`src/rtl/fp_div_round.sv`:
```
// Rounding and result stage behind the FP divider: applies the IEEE-754 rounding
// mode, resolves specials/overflow/underflow, and drains through a 2-stage valid/ready pipe.
package fp_div_pkg;
  typedef enum logic [1:0] {FP32 = 2'd0, FP64 = 2'd1, FP16 = 2'd2} fp_format_e;

  localparam int unsigned EXP_MAX  = 11;
  localparam int unsigned MANT_MAX = 52;

  function automatic int unsigned exp_bits(input fp_format_e f);
    case (f)
      FP64:    return 11;
      FP16:    return 5;
      default: return 8;
    endcase
  endfunction

  function automatic int unsigned mant_bits(input fp_format_e f);
    case (f)
      FP64:    return 52;
      FP16:    return 10;
      default: return 23;
    endcase
  endfunction

  typedef enum logic [2:0] {
    RNE = 3'b000,
    RTZ = 3'b001,
    RDN = 3'b010,
    RUP = 3'b011,
    RMM = 3'b100
  } roundmode_e;

  // Sized for the widest format; narrower formats use the low-order bits.
  typedef struct packed {
    logic                sign;
    logic [EXP_MAX-1:0]  exp;
    logic [MANT_MAX-1:0] mant;
  } fp_unrounded_t;

  typedef struct packed {
    fp_unrounded_t u_result;
    logic [1:0]    rs;
    logic          round_en;
    logic          invalid;
    logic [1:0]    exp_cout;
  } uround_res_t;
endpackage

module fp_div_round
  import fp_div_pkg::*;
#(
  parameter fp_format_e FP_FORMAT = FP32
) (
  input  logic        clk_i,
  input  logic        reset_i,
  input  logic        valid_i,
  output logic        ready_o,
  input  uround_res_t urnd_i,
  input  logic        dz_i,
  input  roundmode_e  rnd_i,
  output logic        valid_o,
  input  logic        ready_i,
  output logic [fp_div_pkg::exp_bits(FP_FORMAT) + fp_div_pkg::mant_bits(FP_FORMAT):0] result_o,
  output logic [4:0]  flags_o
);
  localparam int unsigned EXP_WIDTH  = exp_bits(FP_FORMAT);
  localparam int unsigned MANT_WIDTH = mant_bits(FP_FORMAT);
  localparam int unsigned FP_WIDTH   = 1 + EXP_WIDTH + MANT_WIDTH;
  localparam int unsigned SUM_WIDTH  = 2 + EXP_WIDTH + MANT_WIDTH;

  localparam logic [FP_WIDTH-2:0] INF   = {{EXP_WIDTH{1'b1}}, {MANT_WIDTH{1'b0}}};
  localparam logic [FP_WIDTH-2:0] MAXF  = {{(EXP_WIDTH-1){1'b1}}, 1'b0, {MANT_WIDTH{1'b1}}};
  localparam logic [FP_WIDTH-1:0] R_IND = {1'b1, {EXP_WIDTH{1'b1}}, 1'b1, {(MANT_WIDTH-1){1'b0}}};

  logic                  s1_valid;
  logic                  s1_sign;
  logic [EXP_WIDTH-1:0]  s1_exp;
  logic [MANT_WIDTH-1:0] s1_mant;
  logic [1:0]            s1_rs;
  logic                  s1_invalid;
  logic [1:0]            s1_cout;
  logic                  s1_dz;
  roundmode_e            s1_rnd;
  logic                  s1_inc;

  logic                  s2_stall;
  logic                  inc_d;
  logic [SUM_WIDTH-1:0]  sum;
  logic [1:0]            sum_cout;
  logic [EXP_WIDTH-1:0]  sum_exp;
  logic [FP_WIDTH-2:0]  of_mag;
  logic [FP_WIDTH-1:0]  res_d;
  logic [4:0]            flags_d;
  logic                  unused_bits;

  // Upper struct bits only matter for wider formats.
  assign unused_bits = ^{urnd_i.u_result.exp, urnd_i.u_result.mant};

  assign s2_stall = valid_o && !ready_i;
  assign ready_o  = !s1_valid || !s2_stall;

  always_comb begin
    inc_d = 1'b0;
    case (rnd_i)
      RTZ:     inc_d = 1'b0;
      RDN:     inc_d = (urnd_i.rs[1] | urnd_i.rs[0]) & urnd_i.u_result.sign;
      RUP:     inc_d = (urnd_i.rs[1] | urnd_i.rs[0]) & ~urnd_i.u_result.sign;
      RMM:     inc_d = urnd_i.rs[1];
      default: inc_d = urnd_i.rs[1] & (urnd_i.rs[0] | urnd_i.u_result.mant[0]);
    endcase
    if (!urnd_i.round_en) inc_d = 1'b0;
  end

  // Mantissa carry ripples into exponent and exponent carry in one add.
  assign sum      = {s1_cout, s1_exp, s1_mant} + SUM_WIDTH'(s1_inc);
  assign sum_cout = sum[SUM_WIDTH-1 -: 2];
  assign sum_exp  = sum[EXP_WIDTH+MANT_WIDTH-1 -: EXP_WIDTH];

  always_comb begin
    of_mag = INF;
    case (s1_rnd)
      RTZ:     of_mag = MAXF;
      RDN:     of_mag = s1_sign ? INF : MAXF;
      RUP:     of_mag = s1_sign ? MAXF : INF;
      default: of_mag = INF;
    endcase
  end

  always_comb begin
    res_d   = {s1_sign, sum[EXP_WIDTH+MANT_WIDTH-1:0]};
    flags_d = {4'b0000, s1_rs[1] | s1_rs[0]};
    if (s1_invalid) begin
      res_d   = R_IND;
      flags_d = 5'b10000;
    end else if (s1_dz) begin
      res_d   = {s1_sign, INF};
      flags_d = 5'b01000;
    end else if (sum_cout[1]) begin
      res_d   = {s1_sign, {(FP_WIDTH-1){1'b0}}};
      flags_d = 5'b00011;
    end else if (sum_cout[0] || (&sum_exp)) begin
      res_d   = {s1_sign, of_mag};
      flags_d = 5'b00101;
    end
  end

  always_ff @(posedge clk_i) begin
    if (reset_i) begin
      s1_valid <= 1'b0;
      valid_o  <= 1'b0;
      result_o <= '0;
      flags_o  <= '0;
    end else begin
      if (!s2_stall) begin
        valid_o <= s1_valid;
        if (s1_valid) begin
          result_o <= res_d;
          flags_o  <= flags_d;
        end
      end
      if (ready_o) begin
        s1_valid <= valid_i;
        if (valid_i) begin
          s1_sign    <= urnd_i.u_result.sign;
          s1_exp     <= urnd_i.u_result.exp[EXP_WIDTH-1:0];
          s1_mant    <= urnd_i.u_result.mant[MANT_WIDTH-1:0];
          s1_rs      <= urnd_i.rs;
          s1_invalid <= urnd_i.invalid;
          s1_cout    <= urnd_i.exp_cout;
          s1_dz      <= dz_i;
          s1_rnd     <= rnd_i;
          s1_inc     <= inc_d;
        end
      end
    end
  end

  a_no_accept_when_full: assert property (@(posedge clk_i) disable iff (reset_i)
    (valid_i && !ready_o) |=> (s1_valid && $stable(s1_exp) && $stable(s1_mant) && $stable(s1_sign)));
endmodule

```
`config.mk`:
```
export PLATFORM = ihp-sg13g2
export DESIGN_NAME = fp_div_round
export DESIGN_NICKNAME = d
export VERILOG_FILES = /design/src/rtl/fp_div_round.sv
export SDC_FILE = /design/constraint.sdc
export NUM_CORES = 1
export LEC_CHECK = 0
export BUFFER_PORTS_ARGS = -buffer_cell sg13g2_buf_4
export CAP_MARGIN = 0
export CORE_MARGIN = 24
export CORE_UTILIZATION = 45
export CTS_CLUSTER_DIAMETER = 60
export DETAILED_ROUTE_END_ITERATION = 8
export PLACE_DENSITY = 0.81
export SKIP_LAST_GASP = 1
export SLEW_MARGIN = 5
export SYNTH_ARGS = -nofsm -noshare
export SYNTH_HDL_FRONTEND = slang
export SYNTH_SLANG_ARGS = --single-unit
```
`constraint.sdc`:
```
create_clock -name clk_i -period 2.67 [get_ports clk_i]
set_input_delay 0.4005 -clock clk_i [delete_from_list [all_inputs] [get_ports clk_i]]
set_output_delay 0.4005 -clock clk_i [all_outputs]
set_load 0.05 [all_outputs]
```
# --- After elaboration in Yosys (flattened, before gate mapping) ---
# Index checks and enable logic that the tools add are counted.
word_totals:
  regBits: 81
  in_bits: 78
  out_inout_bits: 39
  word_cells: 51
op_classes:
  n_reduce_logical: 9
  eq_ne: 7
  n_bitwise: 9
  n_addsub: 1
  muxes: 12
op_table:
  columns: ["cell", "count"]
  rows:
  - ["$mux W31", 3]
  - ["$pmux W24 S3", 1]
  - ["$mux W24", 2]
  - ["$add A33 B1 Y33", 1]
  - ["$mux W32", 1]
  - ["$eq A3 B2 Y1 const B", 4]
  - ["$reduce_and A8 Y1", 1]
  - ["$eq A3 B1 Y1 const B", 2]
  - ["$mux W3", 2]
  - ["$mux W5", 1]
  - ["$mux W4", 1]
  - ["$pmux W1 S4", 1]
  - ["$and A1 B1 Y1", 3]
  - ["$eq A3 B3 Y1 const B", 1]
  - ["$logic_not A1 Y1", 3]
  - ["$not A1 Y1", 3]
  - ["$or A1 B1 Y1", 3]
  - ["$reduce_and A3 Y1", 1]
  - ["$logic_or A1 B1 Y1", 2]
  - ["$reduce_and A2 Y1", 1]
  - ["$logic_and A1 B1 Y1", 1]

# --- Depth between registers and ports, before layout ---
# Gate-level depths: netlist of the first run.
logic_depth:
  word_depth: 7
  depth_mapped: 11
  mapped_depth_nobuf: 6

# --- Least setup slack after synthesis of the first run ---
# Ideal clock, no wire load.
synth_timing:
  path_type: "input to register"
  startpoint: "input ready_i"
  endpoint: "register s1_cout[0]"
  t_arrival_ps: 1426
  n_path_buf: 2
  required_ps: 2548
  setup_time_ps: 122
  slack_ps: 1121
  path_stages: 6
  cell_sequence: "nand2b_1 > or2_1 > nand3_1 > buf_1 > buf_1 > mux2_1"
synth_via:
  elab_chain_len: 5
synth_lines:
  columns: ["item", "line", "source"]
  rows:
  - ["from (decl)", "62", "input logic ready_i,"]
  - ["$logic_not A1 Y1", "99", "assign s2_stall = valid_o && !ready_i;"]
  - ["$logic_and A1 B1 Y1", "99", null]
  - ["$logic_not A1 Y1", null, null]
  - ["$logic_or A1 B1 Y1", "100", "assign ready_o = !s1_valid || !s2_stall;"]
  - ["net ready_o", "57", "output logic ready_o,"]
  - ["$reduce_and A3 Y1 (no line)", null, null]
  - ["to (signal assigned)", "169", "s1_cout <= urnd_i.exp_cout;"]
  - ["to (decl)", "81", "logic [1:0] s1_cout;"]
# The timed path passes the listed nets, and every way through them passes these cells.
# A chain may end at the register's enable or synchronous reset.

# --- Worst setup path after layout of the first run ---
layout_timing:
  startpoint: "register s1_mant[13]"
  endpoint: "register result_o[6] in the netlist's numbering"
layout_via:
  elab_chain_len: 7
layout_lines:
  columns: ["item", "line", "source"]
  rows:
  - ["from (decl)", "78", "logic [MANT_WIDTH-1:0] s1_mant;"]
  - ["from (signal assigned)", "166", "s1_mant <= urnd_i.u_result.mant[MANT_WIDTH-1:0];"]
  - ["$add A33 B1 Y33 *", "115", "assign sum = {s1_cout, s1_exp, s1_mant} + SUM_WIDTH'(s1_inc);"]
  - ["$reduce_and A8 Y1", "141", "end else if (sum_cout[0] || (&sum_exp)) begin"]
  - ["$logic_or A1 B1 Y1", "141", null]
  - ["$mux W31", "141", null]
  - ["$mux W31 *", "138", "end else if (sum_cout[1]) begin"]
  - ["$mux W31 *", "135", "end else if (s1_dz) begin"]
  - ["$mux W32 *", "132", "if (s1_invalid) begin"]
  - ["to (signal assigned)", "157", "result_o <= res_d;"]
  - ["to (decl)", "63", "output logic [fp_div_pkg::exp_bits(FP_FORMAT) + fp_div_pkg::mant_bits(FP_FORMAT):0] result_o,"]
# Every way passes the cells marked *; elsewhere a longest branch is shown, timed or not.

==> flow_metrics.tcl, run 1 <==
set metrics [dict create \
    status "complete, but fails checks" \
    violations "fanout limit" \
    syn_to_final_growth_pct 26.0 \
    cts-resized-gates 0 \
    preCtsSetupSlack_ns 0.752 \
    drcViolationCount 0 \
    reg2regPathDepth 9 \
    cp_top_family "simple AND/OR/NAND/NOR gates" \
    cts_tree "done" \
    cts.clk_slew.worst_paths_ns 0.04 \
    vdd_drop_max_uv 3530 \
    wl_metal2_microns 8250 \
    fin_util 0.581 \
    dieArea_sq_mm 0.0322 \
    drtIter0Drc 229 \
    clock_power_share 0.260 \
    critPathMaxStageDelay_ns 0.28 \
    hp-class "input pin to register" \
    skew_ns 0.00355 \
    hold_depth 3 \
    syn-instance-count 431 \
    max-slew-margin-rel 0.848 \
    grt_pass1_vias 3514 \
    clock.fmax_ghz 0.517 \
    cts_root_buffer "buf_4" \
    ys_types 33 \
    setup_viol 0 \
    core-area_sq_mm 0.0168 \
    power_frac_seq 0.608 \
    wl_metal4_microns 435 \
    num_antenna_cells 0 \
    wl_microns 15300 \
    final-hold-violation-count 0 \
    cellLeakagePower_nw 505 \
    taps 0 \
    critPathKind "register to register" \
    internal-power_mw 2.45 \
    die_h_microns 179 \
    layout_setup_ws_ns 0.737 \
    crit_slowest_cell "nor3_2" \
    whs_ns 0.242 \
    wl_metal3_microns 6630 \
    finalCriticalPeriod_ns 1.93 \
    switching_share 0.205 \
    grt_pass1_wl_microns 23400 \
    yosys.area.top_type "dfrbpq_1" \
    slew_viol_final 0 \
    ys_seq_area_frac 0.511 \
    place_congestion 0.522 \
    synth_top_area_share 0.511 \
    drt_pass1_iterations 4 \
    crit_buf_inv 3 \
    insertion_delay_ns 0.34 \
    routed-via-count 3443 \
    cts_sinks 81 \
    power_frac_comb 0.131 \
    layout-drive-gt1-share 0.176 \
    use_metal4 0.000285 \
    num_io_pins 117 \
    clock_path_buffers 2 \
    postCtsSetupBuffers 0 \
    power.density_mw_per_mm2 315 \
    grtUsagemetal2 0.171 \
    rsz0062_at_grt "false" \
    place_hpwl_microns 12200 \
    postRouteAntennaNets 0 \
    holdBufCountCts 0 \
    drv_fanout 1 \
    ys_seq_elements 81 \
    ys.flop_type "dfrbpq_1" \
    worst_pin_slew_ns 0.381 \
    fillers 878 \
    grt_start_max_net_pins 17 \
    netlist_top_cells_area "dfrbpq_1 51%, mux2_1 10%, o21ai_1 4.8%" \
    crit_chain "nand4_1 > nor3_2 > buf_1 > nand4_1 > and3_1 > buf_1 > buf_1 > a21oi_1 > o21ai_1" \
    crit_arrival_ns 2.15 \
    io_buffer_count 84 \
    endpoint_kind "register" \
    fin_crit_sh 0.724 \
    cts_inserted_buffers 17 \
    start_util 0.461 \
    seqCellArea_sq_mm 0.00397 \
    wl_per_cell_microns 24.9 \
    path_depth 9 \
    required_ns 2.89 \
    startpoint_type "register" \
    yosys_warnings 1 \
    critPathMaxFanout 8 \
    cp_common_cell "buf_1" \
    synth_area_sq_mm 0.00776 \
    gr-usage-all-layers 0.0661 \
    final_nets 680 \
    vias_per_cell 5.60 \
    multi_input_area_sq_mm 0.00333 \
    die_x_microns 179 \
    top_usage_layer "Metal2" \
    antenna_found_initial 0 \
    synth_area_per_cell_sq_um 18.0 \
    rows 34 \
    maxCapViolations 0 \
    setup_tns_ns 0 \
    yosys-top-cells-count "81 x dfrbpq_1, 43 x mux2_1, 43 x nand2_1, 41 x o21ai_1, 27 x a21oi_1" \
    gr-usage-metal3 0.101 \
    power_mw 3.08 \
    p_sw_mw 0.632 \
    cts_max_level 4 \
    yosysMostFrequentCell "dfrbpq_1" \
    grt-ovfl-total 0 \
]
## metal layers
| layer | vias up | share of wire |
|---|---|---|
| Metal1 | 1842 | - |
| Metal2 | 1506 | 0.54 |
| Metal3 | 93 | 0.43 |
| Metal4 | 2 | 0.028 |
| Metal5 | - | 0 |
## final cells by class
cell class	instances	share of cell area
multi-input cells	307	0.340
flip-flops and latches	81	0.406
inverters	10	0.00557
clock inverters	15	0.00835
clock buffers	17	0.0401
tie cells	81	0.0601
repair buffers	104	0.140
## worst paths after layout
check	startpoint	endpoint	slack, ns
worst max-delay path	s1_mant[13]$_DFFE_PP_	result_o[6]$_SDFFE_PP0P_	0.74
worst min register to register	result_o[20]$_SDFFE_PP0P_	result_o[20]$_SDFFE_PP0P_	0.29
worst max register to register	s1_mant[13]$_DFFE_PP_	result_o[6]$_SDFFE_PP0P_	0.74
worst min-delay path	valid_i	s1_valid$_SDFFE_PP0P_	0.24
## registers in the layout (all words and copies together), names as in the netlist
register	flops
flags_o	5
s1_rs	2
result_o	32
s1_cout	2
s1_dz	1
s1_valid	1
s1_inc	1
s1_mant	23
s1_invalid	1
s1_exp	8
valid_o	1
s1_sign	1
s1_rnd	3
## worst reg2reg max path: stages (launching register included)
cell and delay [ns]:
dfrbpq_1 0.23, nand4_1 0.25, nor3_2 0.28, buf_1 0.20
nand4_1 0.16, and3_1 0.21, buf_1 0.17, buf_1 0.15
a21oi_1 0.09, o21ai_1 0.07
## cell families after synthesis
family / after synthesis / share of synthesized area
buf+inv: 42 / 0.0587
flops: 81 / 0.511
xor+xnor: 17 / 0.0318
other cells: 1 / 0.000935
compound gates: 78 / 0.0963
simple gates: 169 / 0.200
mux: 43 / 0.101
## through the flow
step                      cell area, sq um  std cells
after floorplan                       8340        511
after global placement                9300        583
after detailed placement              9300        583
after CTS                             9780        615
after global routing                  9780        615
final                                 9780        615
## power groups by stage
stage | Clock [mW] | Sequential, mW | Combinational, mW
after global placement | 0 | 1.88 | 0.393
after floorplan | 0 | 1.90 | 0.272
after detailed placement | 0 | 1.89 | 0.403
after global routing | 0.879 | 1.89 | 0.443
after CTS | 0.830 | 1.88 | 0.405
final | 0.803 | 1.88 | 0.405
## layout by cell type (no fill, tap or decap), drive strengths merged, types with 3 or more instances in the layout
master,count
dfrbpq,81
nand4,13
nor3,13
nor2b,3
o21ai,41
xnor2,8
a21oi,27
a21o,6
nand2b,12
or2,7
and4,8
and2,11
tiehi,81
nand3,19
mux2,43
and3,4
xor2,9
inv,25
nor2,25
nor4,8
a221oi,3
nand2,44
buf,121
(Power assumes the default switching activity.)
==> inputs of run 2 (changes only) <==
- PLACE_DENSITY: 0.81 -> 0.84
- clock period: 2.67 -> 1.6 ns (I/O delays scaled with it)
==> flow_metrics.tcl, run 2 (synthesis results as in run 1) <==
set metrics [dict create \
    cp-startpoint "s1_exp[6]$_DFFE_PP_" \
    p_sw_mw 1.08 \
    cp-endpoint "result_o[8]$_SDFFE_PP0P_" \
    r2r-end "result_o[8]$_SDFFE_PP0P_" \
    gr-usage-all-layers 0.0699 \
    start_util 0.461 \
    place_area_sq_mm 0.00958 \
    wl_per_cell_microns 24.6 \
    critPathMaxFanout 7 \
    final_common_cell "buf_4" \
    routed-via-count 3719 \
    seqCellArea_sq_mm 0.00397 \
    num_io_pins 117 \
    syn_to_final_growth_pct 31.7 \
    hold_depth 3 \
    worst_pin_slew_ns 0.231 \
    startpoint_type "register" \
    postRouteAntennaNets 0 \
    r2r_setup_slack_ns 0.08 \
    rows 34 \
    drv_fanout 1 \
    max-slew-margin-rel 0.908 \
    num_antenna_cells 0 \
    clock.fmax_ghz 0.656 \
    place_congestion 0.511 \
    skew_ns 0.0109 \
    switching_share 0.207 \
    final_nets 727 \
    finalCriticalPeriod_ns 1.52 \
    core-area_sq_mm 0.0168 \
    final-hold-violation-count 0 \
    drt_pass1_iterations 5 \
    hp-class "input pin to register" \
    maxCapViolations 0 \
    io_buffer_count 84 \
    mostFrequentLayoutCells "92 x buf_4, 81 x tiehi, 78 x dfrbpq_1, 51 x buf_1, 43 x mux2_1" \
    grt_pass1_vias 3768 \
    critPathKind "register to register" \
    cellLeakagePower_nw 482 \
    drtIter0Drc 215 \
    grt-ovfl-total 0 \
    grt_pass1_wl_microns 24900 \
    status "complete, but fails checks" \
    vdd_drop_max_uv 11000 \
    fillers 870 \
    top_regs "result_o x32, s1_mant x23, s1_exp x8" \
    taps 0 \
    largest_reg_flops 32 \
    cts.clk_slew.worst_paths_ns 0.04 \
    crit_arrival_ns 1.73 \
    required_ns 1.81 \
    multi_input_area_sq_mm 0.00334 \
    final_area_sq_mm 0.0102 \
    cts_tree "done" \
    drcViolationCount 0 \
    wl_microns 16300 \
    endpoint_kind "register" \
    power_frac_comb 0.152 \
    clock_path_buffers 2 \
    internal-power_mw 4.14 \
    layout-drive-gt1-share 0.199 \
    fin_util 0.607 \
    slew_viol_final 0 \
    die_x_microns 179 \
    die_h_microns 179 \
    setup_viol 0 \
    fin_crit_sh 0.953 \
    dieArea_sq_mm 0.0322 \
    violations "fanout limit" \
    power_mw 5.23 \
    preCtsSetupSlack_ns -0.0539 \
    cts_sinks 81 \
    holdBufCountCts 0 \
    antenna_found_initial 0 \
    grt_start_max_net_pins 17 \
    layout_setup_ws_ns 0.0759 \
    vias_per_cell 5.62 \
    cts_root_buffer "buf_4" \
    cts_max_level 4 \
    cts_inserted_buffers 17 \
    reg2regPathDepth 8 \
    place_hpwl_microns 12900 \
    whs_ns 0.0684 \
    insertion_delay_ns 0.34 \
    regMostFlops "result_o" \
    power.density_mw_per_mm2 511 \
    rsz0062_at_grt "true" \
    clock_power_share 0.256 \
    r2r_start "s1_exp[6]$_DFFE_PP_" \
    power_frac_seq 0.592 \
]
==> run 2: changes by cell type in the layout (fill, tap and decap cells not counted), moves of 2 or more <==
cell / before / now
dfrbpq_2: 0 / 3
buf_2: 1 / 8
and4_2: 0 / 2
buf_4: 85 / 92
buf_1: 19 / 51
dfrbpq_1: 81 / 78
and4_1: 8 / 6
==> run 2: power by group through the flow <==
stage / sequential [mW] / clock, mW / combinational [mW]
after floorplan: 3.18 / 0 / 0.454
after detailed placement: 3.12 / 0 / 0.762
final: 3.09 / 1.34 / 0.794
after global placement: 3.11 / 0 / 0.738
after global routing: 3.11 / 1.46 / 0.871
after CTS: 3.09 / 1.37 / 0.770
==> run 2: cell type report <==
type / instances / share of cell area
timing repair buffer: 151 / 0.175
tie: 81 / 0.0575
multi-input combinational: 307 / 0.327
sequential: 81 / 0.389
inverter: 10 / 0.00533
clock buffer: 17 / 0.0383
clock inverter: 15 / 0.00799
==> run 2: worst min-delay path by stage <==
stage,start,to,slack [ns]
after floorplan,s1_rnd[1]$_DFFE_PP_,s1_rnd[1]$_DFFE_PP_,0.30
after global placement,result_o[9]$_SDFFE_PP0P_,result_o[9]$_SDFFE_PP0P_,0.28
after detailed placement,result_o[13]$_SDFFE_PP0P_,result_o[13]$_SDFFE_PP0P_,0.28
after CTS,valid_i,s1_valid$_SDFFE_PP0P_,0.05
after global routing,valid_i,s1_valid$_SDFFE_PP0P_,0.02
final,valid_i,s1_valid$_SDFFE_PP0P_,0.07
==> run 2: critical path: stages, from the launching register on <==
cell,delay (ns)
dfrbpq_1,0.23
and4_1,0.26
and2_1,0.17
and4_1,0.18
a221oi_1,0.10
or2_2,0.18
buf_4,0.09
buf_8,0.08
o21ai_1,0.08
==> run 2: metrics by stage <==
stage,cells,setup TNS (ns)
after floorplan,511,0
after global placement,617,0
after detailed placement,617,-0.329
after CTS,651,-0.00635
after global routing,662,-0.360
final,662,0
==> run 2: timing repair <==
| item | CTS | global route |
|---|---|---|
| pin swaps | 1 | 16 |
| setup endpoints to repair | 13 | 31 |
| setup buffers | 2 | 13 |
| resized for setup | 2 | 14 |
==> run 2: layer usage <==
metal,vias to the layer above,GRT usage,wire length [microns]
Metal1,1935,-,-
Metal2,1633,0.187,8910
Metal3,149,0.102,6560
Metal4,2,0.000569,796
Metal5,-,0,15
==> inputs of run 3 (changes only) <==
- RECOVER_POWER: default -> 50
==> flow_metrics.tcl, run 3 (synthesis results as in run 1) <==
set metrics [dict create \
    cts_sinks 81 \
    status "complete, but fails checks" \
    skew_ns 0.00531 \
    r2r_setup_slack_ns 0.08 \
    min-delay-start "valid_i" \
    worstHoldEndpoint "s1_valid$_SDFFE_PP0P_" \
    slew_viol_final 0 \
    hold_depth 3 \
    dieArea_sq_mm 0.0322 \
    critPathKind "register to register" \
    clock_path_buffers 2 \
    mostFrequentLayoutCells "91 x buf_1, 81 x tiehi, 78 x dfrbpq_1, 53 x buf_4, 43 x mux2_1" \
    clock.fmax_ghz 0.658 \
    wl_microns 16200 \
    final_common_cell "buf_1" \
    violations "fanout limit" \
    top_regs "result_o x32, s1_mant x23, s1_exp x8" \
    place_congestion 0.511 \
    rsz0062_at_grt "true" \
    critPathMaxFanout 5 \
    cts_tree "done" \
    drv_fanout 1 \
    wl_per_cell_microns 24.5 \
    reg2regPathDepth 8 \
    grt_start_max_net_pins 17 \
    setup_viol 0 \
    grt-ovfl-total 0 \
    vias_per_cell 5.56 \
    routed-via-count 3680 \
    hp-class "input pin to register" \
    vdd_drop_max_uv 11200 \
    startpoint_type "register" \
    required_ns 1.82 \
    final_area_sq_mm 0.00994 \
    postRouteAntennaNets 0 \
    cts_max_level 4 \
    die_h_microns 179 \
    grt_pass1_wl_microns 24900 \
    r2r_start "s1_mant[0]$_DFFE_PP_" \
    seqCellArea_sq_mm 0.00397 \
    cts_root_buffer "buf_4" \
    multi_input_area_sq_mm 0.00334 \
    endpoint_kind "register" \
    final-hold-violation-count 0 \
    final_nets 727 \
    grt_pass1_vias 3768 \
    cts_inserted_buffers 17 \
    gr-usage-all-layers 0.0699 \
    antenna_found_initial 0 \
    drtIter0Drc 206 \
    place_hpwl_microns 12900 \
    worst_pin_slew_ns 0.262 \
    finalCriticalPeriod_ns 1.52 \
    drt_pass1_iterations 4 \
    cellLeakagePower_nw 488 \
    regMostFlops "result_o" \
    max-slew-margin-rel 0.896 \
    fillers 901 \
    largest_reg_flops 32 \
    core-area_sq_mm 0.0168 \
    taps 0 \
    power_mw 5.19 \
    place_area_sq_mm 0.00958 \
    cts.clk_slew.worst_paths_ns 0.03 \
    fin_crit_sh 0.950 \
    rows 34 \
    maxCapViolations 0 \
    layout-drive-gt1-share 0.139 \
    start_util 0.461 \
    drcViolationCount 0 \
    syn_to_final_growth_pct 28.1 \
    die_x_microns 179 \
    insertion_delay_ns 0.34 \
    num_antenna_cells 0 \
    r2r-end "result_o[28]$_SDFFE_PP0P_" \
    crit_arrival_ns 1.74 \
    power.density_mw_per_mm2 522 \
    num_io_pins 117 \
    setup_tns_ns 0 \
    io_buffer_count 84 \
]
[run 3: cell count changes in the layout (fill, tap and decap cells not counted)]
cell | previous run | this run
buf_2 | 8 | 7
buf_4 | 92 | 53
buf_1 | 51 | 91
[run 3: timing repair]
item | in CTS | in global routing
cloned | 0 | 0
setup buffers | 2 | 13
endpoints found under the setup margin | 13 | 31
pin swaps | 1 | 16
hold buffers | 0 | 0
gates resized for setup | 2 | 14
hold endpoints to repair | 0 | 0
[run 3: routing by layer]
| metal | vias up | global-route usage | wire, microns |
|---|---|---|---|
| Metal1 | 1933 | - | - |
| Metal2 | 1602 | 0.187 | 8820 |
| Metal3 | 142 | 0.102 | 6480 |
| Metal4 | 3 | 0.000569 | 882 |
| Metal5 | - | 0 | 36 |
[run 3: per-stage QoR]
stage / hold WS [ns] / worst slack (ns) / utilization / instances
6_report: 0.0744 / 0.0806 / 0.590 / 662
5_1_grt: 0.0164 / -0.0419 / 0.590 / 662
4_1_cts: 0.0471 / -0.00635 / 0.598 / 651
3_5_place_dp: 0.281 / -0.0539 / 0.569 / 617
3_3_place_gp: 0.275 / 0.0275 / 0.569 / 617
2_1_floorplan: 0.297 / 0.110 / - / 511
[run 3: worst max-delay path: stages, from the launching register on]
cell,delay [ns]
dfrbpq_1,0.20
buf_1,0.11
and4_2,0.22
and4_2,0.22
nand4_1,0.17
and3_2,0.18
buf_1,0.09
nor4_1,0.14
nor2_1,0.07
[run 3: how the worst max path moves through the flow]
stage,startpoint,end,cells past startpoint
6_report,s1_mant[0]$_DFFE_PP_,result_o[28]$_SDFFE_PP0P_,8
5_1_grt,s1_exp[6]$_DFFE_PP_,result_o[4]$_SDFFE_PP0P_,8
4_1_cts,s1_mant[12]$_DFFE_PP_,result_o[21]$_SDFFE_PP0P_,7
3_5_place_dp,s1_inc$_SDFFCE_PN0P_,result_o[21]$_SDFFE_PP0P_,7
3_3_place_gp,s1_inc$_SDFFCE_PN0P_,result_o[18]$_SDFFE_PP0P_,7
2_1_floorplan,valid_o$_SDFFE_PP0N_,s1_cout[0]$_DFFE_PP_,6
[run 3: report_power, final]
group | internal, mW | total [mW] | switching [mW]
Combinational | 0.340 | 0.761 | 0.421
Clock | 0.782 | 1.34 | 0.554
Sequential | 2.99 | 3.09 | 0.104
[run 3: final cells by class]
type,instances,share of cell area
tie,81,0.0592
clock inverter,15,0.00822
multi-input combinational,307,0.337
sequential,81,0.400
inverter,10,0.00548
clock buffer,17,0.0394
timing repair buffer,151,0.151
